===== src/rtl/adapter_pkg.sv =====
// Shared types for the SoC adapter layer: the transaction FSM states and the
// default-width request bundle.
package adapter_pkg;

  localparam int ADDR_W_DEF = 32;
  localparam int DATA_W_DEF = 32;

  typedef enum logic [1:0] {
    IDLE  = 2'd0,
    REQ   = 2'd1,
    RESP  = 2'd2,
    FLUSH = 2'd3
  } state_e;

  typedef struct packed {
    logic [ADDR_W_DEF-1:0]   addr;
    logic [DATA_W_DEF-1:0]   wdata;
    logic                    we;
    logic [DATA_W_DEF/8-1:0] be;
  } req_t;

endpackage


===== src/rtl/interface_request_mux_response_timer.sv =====
// Saturating cycle counter that flags the last cycle of a TIMEOUT_CYCLES-long
// wait. TIMEOUT_CYCLES == 0 disables expiry.
module response_timer #(
  parameter int TIMEOUT_CYCLES = 255
) (
  input  logic clk_i,
  input  logic reset_i,
  input  logic clear,
  input  logic enable,
  output logic expired
);

  localparam int CNT_W   = (TIMEOUT_CYCLES > 0) ? $clog2(TIMEOUT_CYCLES + 1) : 1;
  localparam int EXP_INT = (TIMEOUT_CYCLES > 0) ? TIMEOUT_CYCLES - 1 : 0;
  localparam logic [CNT_W-1:0] EXP_VAL = EXP_INT[CNT_W-1:0];
  localparam logic [CNT_W-1:0] CNT_MAX = '1;

  logic [CNT_W-1:0] count;

  // Clear wins over enable; the count sticks at all-ones instead of wrapping.
  always_ff @(posedge clk_i or posedge reset_i) begin
    if (reset_i) begin
      count <= '0;
    end else if (clear) begin
      count <= '0;
    end else if (enable && (count != CNT_MAX)) begin
      count <= count + CNT_W'(1);
    end
  end

  assign expired = (TIMEOUT_CYCLES != 0) && (count == EXP_VAL);

endmodule


===== src/rtl/interface_request_mux.sv =====
// N-to-1 request mux behind an external arbiter: locks one grant, forwards the
// winner's request to the slave and steers the single response back.
module interface_request_mux
  import adapter_pkg::*;
#(
  parameter int IN_COUNT       = 2,
  parameter int IN_COUNT_LOG   = (IN_COUNT > 1) ? $clog2(IN_COUNT) : 1,
  parameter int ADDR_W         = ADDR_W_DEF,
  parameter int DATA_W         = DATA_W_DEF,
  parameter int TIMEOUT_CYCLES = 255
) (
  input  logic                         clk_i,
  input  logic                         reset_i,
  input  logic [IN_COUNT-1:0]          m_req_valid_i,
  output logic [IN_COUNT-1:0]          m_req_ready_o,
  input  logic [IN_COUNT*ADDR_W-1:0]   m_addr_i,
  input  logic [IN_COUNT*DATA_W-1:0]   m_wdata_i,
  input  logic [IN_COUNT-1:0]          m_we_i,
  input  logic [IN_COUNT*DATA_W/8-1:0] m_be_i,
  output logic [IN_COUNT-1:0]          m_rsp_valid_o,
  output logic [DATA_W-1:0]            m_rdata_o,
  output logic                         m_err_o,
  output logic [IN_COUNT-1:0]          arb_valid_list_o,
  input  logic [IN_COUNT_LOG-1:0]      arb_sel_i,
  output logic                         s_req_valid_o,
  input  logic                         s_req_ready_i,
  output logic [ADDR_W-1:0]            s_addr_o,
  output logic [DATA_W-1:0]            s_wdata_o,
  output logic                         s_we_o,
  output logic [DATA_W/8-1:0]          s_be_o,
  input  logic                         s_rsp_valid_i,
  input  logic [DATA_W-1:0]            s_rdata_i,
  input  logic                         s_err_i,
  output state_e                       dbg_state
);

  localparam int BE_W = DATA_W / 8;

  typedef struct packed {
    logic [ADDR_W-1:0] addr;
    logic [DATA_W-1:0] wdata;
    logic              we;
    logic [BE_W-1:0]   be;
  } req_s;

  // Handshakes: a master request transfers when m_req_valid_i & m_req_ready_o,
  // the slave request when s_req_valid_o & s_req_ready_i; responses are
  // single-cycle strobes with no back-pressure.
  state_e                  state, state_next;
  logic [IN_COUNT_LOG-1:0] sel_idx, grant;
  logic [IN_COUNT-1:0]     sel_onehot, grant_onehot;
  logic                    sel_valid, accept;
  req_s                    sel_req, req;
  logic                    tmr_clear, tmr_enable, tmr_expired;

  assign sel_idx = (IN_COUNT == 1) ? '0 : arb_sel_i;

  always_comb begin
    sel_onehot   = '0;
    grant_onehot = '0;
    sel_req      = '0;
    for (int i = 0; i < IN_COUNT; i++) begin
      if (sel_idx == IN_COUNT_LOG'(i)) begin
        sel_onehot[i] = 1'b1;
        sel_req.addr  = m_addr_i[i*ADDR_W +: ADDR_W];
        sel_req.wdata = m_wdata_i[i*DATA_W +: DATA_W];
        sel_req.we    = m_we_i[i];
        sel_req.be    = m_be_i[i*BE_W +: BE_W];
      end
      if (grant == IN_COUNT_LOG'(i)) begin
        grant_onehot[i] = 1'b1;
      end
    end
  end

  // A select pointing at an idle master (or past the last one) grants nothing.
  assign sel_valid = |(sel_onehot & m_req_valid_i);

  always_comb begin
    state_next       = state;
    accept           = 1'b0;
    m_req_ready_o    = '0;
    arb_valid_list_o = '0;
    m_rsp_valid_o    = '0;
    m_rdata_o        = '0;
    m_err_o          = 1'b0;
    s_req_valid_o    = 1'b0;
    tmr_clear        = 1'b0;
    tmr_enable       = 1'b0;
    unique case (state)
      IDLE: begin
        if (!reset_i) begin
          arb_valid_list_o = m_req_valid_i;
          if (sel_valid) begin
            accept        = 1'b1;
            m_req_ready_o = sel_onehot;
            state_next    = REQ;
          end
        end
      end
      REQ: begin
        s_req_valid_o = 1'b1;
        if (s_req_ready_i) begin
          tmr_clear  = 1'b1;
          state_next = RESP;
        end
      end
      RESP: begin
        // A real response beats a timeout landing in the same cycle.
        if (s_rsp_valid_i) begin
          m_rsp_valid_o = grant_onehot;
          m_rdata_o     = s_rdata_i;
          m_err_o       = s_err_i;
          state_next    = IDLE;
        end else if (tmr_expired) begin
          m_rsp_valid_o = grant_onehot;
          m_err_o       = 1'b1;
          tmr_clear     = 1'b1;
          state_next    = FLUSH;
        end else begin
          tmr_enable = 1'b1;
        end
      end
      FLUSH: begin
        if (s_rsp_valid_i || tmr_expired) begin
          state_next = IDLE;
        end else begin
          tmr_enable = 1'b1;
        end
      end
      default: state_next = IDLE;
    endcase
  end

  always_ff @(posedge clk_i or posedge reset_i) begin
    if (reset_i) begin
      state <= IDLE;
      grant <= '0;
      req   <= '0;
    end else begin
      state <= state_next;
      if (accept) begin
        grant <= sel_idx;
        req   <= sel_req;
      end
    end
  end

  response_timer #(
    .TIMEOUT_CYCLES(TIMEOUT_CYCLES)
  ) u_timer (
    .clk_i  (clk_i),
    .reset_i(reset_i),
    .clear  (tmr_clear),
    .enable (tmr_enable),
    .expired(tmr_expired)
  );

  assign s_addr_o  = req.addr;
  assign s_wdata_o = req.wdata;
  assign s_we_o    = req.we;
  assign s_be_o    = req.be;
  assign dbg_state = state;

endmodule


===== config.mk =====
export PLATFORM = ihp-sg13g2
export DESIGN_NAME = interface_request_mux
export DESIGN_NICKNAME = d
export VERILOG_FILES = /design/src/rtl/adapter_pkg.sv /design/src/rtl/interface_request_mux_response_timer.sv /design/src/rtl/interface_request_mux.sv
export SDC_FILE = /design/constraint.sdc
export NUM_CORES = 1
export LEC_CHECK = 0
export BUFFER_PORTS_ARGS = -buffer_cell sg13g2_buf_2
export CAP_MARGIN = 15
export CORE_UTILIZATION = 45
export CTS_BUF_LIST = sg13g2_buf_16
export DETAILED_ROUTE_END_ITERATION = 8
export PLACE_DENSITY = 0.93
export SETUP_SLACK_MARGIN = 0.15
export SLEW_MARGIN = 20
export SYNTH_ARGS = -nofsm -noshare
export SYNTH_HDL_FRONTEND = slang
export SYNTH_SLANG_ARGS = --single-unit

===== constraint.sdc =====
create_clock -name clk_i -period 2.27 [get_ports clk_i]
set_clock_uncertainty 0.05 [all_clocks]
set_input_delay 0.454 -clock clk_i [delete_from_list [all_inputs] [get_ports clk_i]]
set_output_delay 0.454 -clock clk_i [all_outputs]
set_load 0.01 [all_outputs]

Yosys cells after proc, flatten, opt, wreduce, memory -nomap -nowiden
Index checks and enable logic that the tools add are counted.
{"block": "word_totals", "in_bits": 178, "out_inout_bits": 111, "ff_bits": 80, "word_cells": 63}
{"block": "classes", "eq_ne": 10, "bitwise_logic": 1, "add_sub_neg": 1, "muxes": 38, "reduce_logical": 6}
{"cell": "$mux 69", "n": 1}
{"cell": "$mux 32", "n": 2}
{"cell": "$mux 2", "n": 14}
{"cell": "$mux 1", "n": 16}
{"cell": "$mux 8", "n": 2}
{"cell": "$add 8x1->8 const B", "n": 1}
{"cell": "$eq 8x8->1 const B", "n": 1}
{"cell": "$ne 2x2->1 const B", "n": 4}
{"cell": "$ne 8x8->1 const B", "n": 1}
{"cell": "$pmux 2 s4", "n": 1}
{"cell": "$reduce_and 5->1", "n": 1}
{"cell": "$eq 2x2->1 const B", "n": 2}
{"cell": "$pmux 1 s2", "n": 2}
{"cell": "$ne 3x3->1 const B", "n": 1}
{"cell": "$and 2x2->2", "n": 1}
{"cell": "$eq 2x1->1 const B", "n": 1}
{"cell": "$logic_not 2->1", "n": 1}
{"cell": "$reduce_bool 2->1", "n": 1}
{"cell": "$reduce_or 2->1", "n": 1}
{"cell": "$logic_and 1x1->1", "n": 1}
{"cell": "$logic_or 1x1->1", "n": 1}

Longest topological paths before layout
{"block": "logic_depth", "ltp_word": 7, "mapped_depth": 7, "mapped_depth_nobuf": 4}

Hierarchy
From an unflattened synthesis, not the netlist that was laid out.
{"block": "unflattened", "cells_unflattened": 339, "area_unflattened_um2": 7843.7}
{"mod": "interface_request_mux", "instances": 1, "cells_per_inst": 294, "area_per_inst_um2": 7097.9}
{"mod": "response_timer", "instances": 1, "cells_per_inst": 45, "area_per_inst_um2": 745.7}

Worst setup path after synthesis
No wires, ideal clock.
{"block": "synth_path", "path_kind": "input to output", "from": "input arb_sel_i", "to": "output m_req_ready_o[1]", "slack_ns": 0.836, "stages": 4, "t_required_ns": 1.766, "path_buffers": 3, "arrival_time_ns": 0.930, "path_cell_list": "buf_8 -> buf_1 -> buf_1 -> and2_1"}
{"block": "synth_between", "elab_chain_cells": 6, "elab_cells_between_ends": 7, "cone_classes": "mux: 5; bitwise: 1; reduce/logical: 1"}
{"element": "from (decl)", "line": "interface_request_mux.sv:24", "source": "input logic [IN_COUNT_LOG-1:0] arb_sel_i,"}
{"element": "$mux 1", "line": "interface_request_mux.sv:63", "source": "if (sel_idx == IN_COUNT_LOG'(i)) begin"}
{"element": "$and 2x2->2", "line": "interface_request_mux.sv:77", "source": "assign sel_valid = |(sel_onehot & m_req_valid_i);"}
{"element": "$reduce_or 2->1", "line": "interface_request_mux.sv:77"}
{"element": "$mux 2 *", "line": "interface_request_mux.sv:94", "source": "if (sel_valid) begin"}
{"element": "$mux 2 *", "line": "interface_request_mux.sv:92", "source": "if (!reset_i) begin"}
{"element": "$mux 2 *", "line": "interface_request_mux.sv:90", "source": "unique case (state)"}
{"element": "to (decl)", "line": "interface_request_mux.sv:15", "source": "output logic [IN_COUNT-1:0] m_req_ready_o,"}
Every way passes the cells marked *; elsewhere a longest branch is shown, timed or not.

Worst setup path in the final report
{"block": "layout_path", "from": "register state[0] (netlist: dbg_state[0])", "to": "output m_rdata_o[27]"}
{"block": "layout_between", "elab_chain_cells": 2}
{"element": "from (decl)", "line": "interface_request_mux.sv:49", "source": "state_e state, state_next;"}
{"element": "from (signal assigned)", "line": "interface_request_mux.sv:141", "source": "state <= state_next;"}
{"element": "$eq 2x2->1", "line": "interface_request_mux.sv:90"}
{"element": "$mux 32", "line": "interface_request_mux.sv:90"}
{"element": "to (decl)", "line": "interface_request_mux.sv:21", "source": "output logic [DATA_W-1:0] m_rdata_o,"}
No other way between the ends.

==> flow_summary.toml <==
[status]
status = "finished with violations"
violations = "max-fanout violations"

[grt]
grt_pass1_vias = 4423
grt_antenna_before_repair = 0
gr-total-overflow = 0
grt_max_degree = 17
grt_pass1_wl_mm = 32.4
grt.total_usage_pct = 10.5

[critical_path]
critPathKind = "register to output pin"
cp_max_fo = 8
crit_required_ns = 1.77
worstRegToRegCells = 4
critPathCaptureType = "output pin"
start_kind = "register"
worstPathArrival_ns = 1.33

[clock_network]
tritoncts.num_buffers = 17
cts_setup_buffers = 0
h-tree-depth = 4
cts_tree = "built"
clockBufferDepth = 2
cts_resized = 0
root_buffer = "buf_16"
clk_latency_ns = 0.21
postCtsHoldBufs = 0
cts_sinks = 80
cts.clk_slew.worst_paths_ns = 0.02

[final_layout]
final_cell_mix = "294 x buf_2, 80 x dfrbpq_1, 79 x o21ai_1"
final_common_cell = "buf_2"
fill_cells = 836
regArea_um2 = 3920
multi_input_comb_area_um2 = 3350
syn_to_final_growth_pct = 45.4
antennaDiodeCount = 0
fin_cells = 835
drive_gt1_share_pct = 38.0
fin_nets = 1015

[sta]
finalHoldViolations = 0
grt_setup_unrepaired = "no"
drv_slew = 0
min_period_ns = 1.83
worst_pin_slew_ns = 0.398
fin_crit_sh_pct = 80.6
finalSetupViolations = 0
slew_headroom_pct = 84.1
tns_ns = 0
drv_fanout = 1
fmax_mhz = 547

[power_and_ir_drop]
power_density_nw_per_um2 = 521
total_power_mw = 5.84
power_leakage_nw = 441
peakVddDrop_v = 0.0132

[floorplanning]
die_w_um = 166
well_tap_count = 0
coreArea_um2 = 16800
pin_count = 289
die_h_um = 166
rows = 34
die_area_um2 = 27500
initial_core_util_pct = 45.9

[synthesis]
avgSynthCellArea_um2 = 15.4
yosysWarnings = 1
syn-num-nets = 678
ys_seq_area_share_pct = 50.9
ys_types = 29
syn_inst = 500
syn_area_um2 = 7710
ys_seq_elements = 80

[detailed_routing]
drtIter0Drc = 213
route.metal4.wl_um = 435
wirelength_mm = 22.3
via_per_inst = 5.43
wl_per_cell_um = 26.7
dr_wl_metal3_mm = 10.4
drt-pass1-iter-count = 4
antenna_left = 0
route.detailed.drc = 0
vias = 4537
drt-metal2-wl_mm = 11.5

[placed_design]
place_inst = 818
gp_congestion = 0.635
portBuffers = 288
dp_hpwl_mm = 18.7

[flow_run]
cap_violations = 0

[hold_path]
hold_path.class = "register to register"
hold_depth = 2
flip-flops by register name, summed over array words and instances (netlist names):
signal and flops:
s_be_o 4, s_wdata_o 32, s_addr_o 32, u_timer.count 8, dbg_state 2, s_we_o 1
grant 1
critical path, cell delays in order (launching register included):
cell	delay [ns]
dfrbpq_1	0.23
nor2b_1	0.13
and2_1	0.20
buf_1	0.17
buf_1	0.18
and2_1	0.12
buf_2	0.09
per-stage QoR:
step / setup WS [ns] / util (%) / hold slack, ns / instance area [um2]
floorplan: 0.170 / - / 0.215 / 7710
global placement: 0.563 / 62.2 / 0.219 / 10400
detailed placement: 0.516 / 62.2 / 0.225 / 10400
CTS: 0.452 / 66.8 / 0.233 / 11200
global route: 0.316 / 66.8 / 0.240 / 11200
finish: 0.440 / 66.8 / 0.230 / 11200
cell type report:
type	instances	share of cell area, %
timing repair buffer	359	28.0
multi-input combinational	374	29.9
inverter	5	0.243
sequential	80	35.0
clock buffer	17	6.88
layer usage:
layer	global-route usage, %	vias to the layer above	part of all wire (%)
Metal5	0	-	0.058
Metal4	0.0986	2	2.0
Metal3	17.1	77	47
Metal2	25.8	2052	51
Metal1	-	2406	-
power breakdown:
group / switching (mW) / internal (mW)
logic: 0.753 / 0.641
clock network: 0.442 / 1.08
registers: 0.215 / 2.71
cells in the mapped netlist (all sizes together):
master  count  share of area, %
or3         3              0.54
and2       36               4.2
nand3       2              0.24
and4        1              0.19
nor2b      74               8.7
nor3        4              0.66
inv         5              0.35
nand2      77               7.3
dfrbpq     80                51
nor4        1              0.14
buf        41               5.3
nand3b      1              0.16
nand2b      1              0.12
xor2        1              0.19
a221oi      2              0.38
nand4       4              0.57
or2         1              0.12
a21o        4              0.66
mux2        3              0.73
nor2        8              0.75
a21oi      72               8.5
o21ai      79               9.3
cells by family after synthesis:
group | Yosys count | share of synthesized area [%]
AO/OA/AOI/OAI | 157 | 18.8
XOR/XNOR | 1 | 0.188
buffers and inverters | 46 | 5.67
flip-flops | 80 | 50.9
multiplexers | 3 | 0.730
AND/OR/NAND/NOR | 213 | 23.7
final timing paths:
check	start	end	slack [ns]
worst max register to register	u_timer.count[2]	u_timer.count[0]	0.98
worst max-delay path	dbg_state[0]	m_rdata_o[27]	0.44
worst min register to register	s_wdata_o[7]	s_wdata_o[7]	0.23
min in group asynchronous	reset_i	s_we_o	0.59
max in group asynchronous	reset_i	u_timer.count[1]	1.04
worst min-delay path	s_wdata_o[7]	s_wdata_o[7]	0.23
Power figures use the tool's default switching activity.
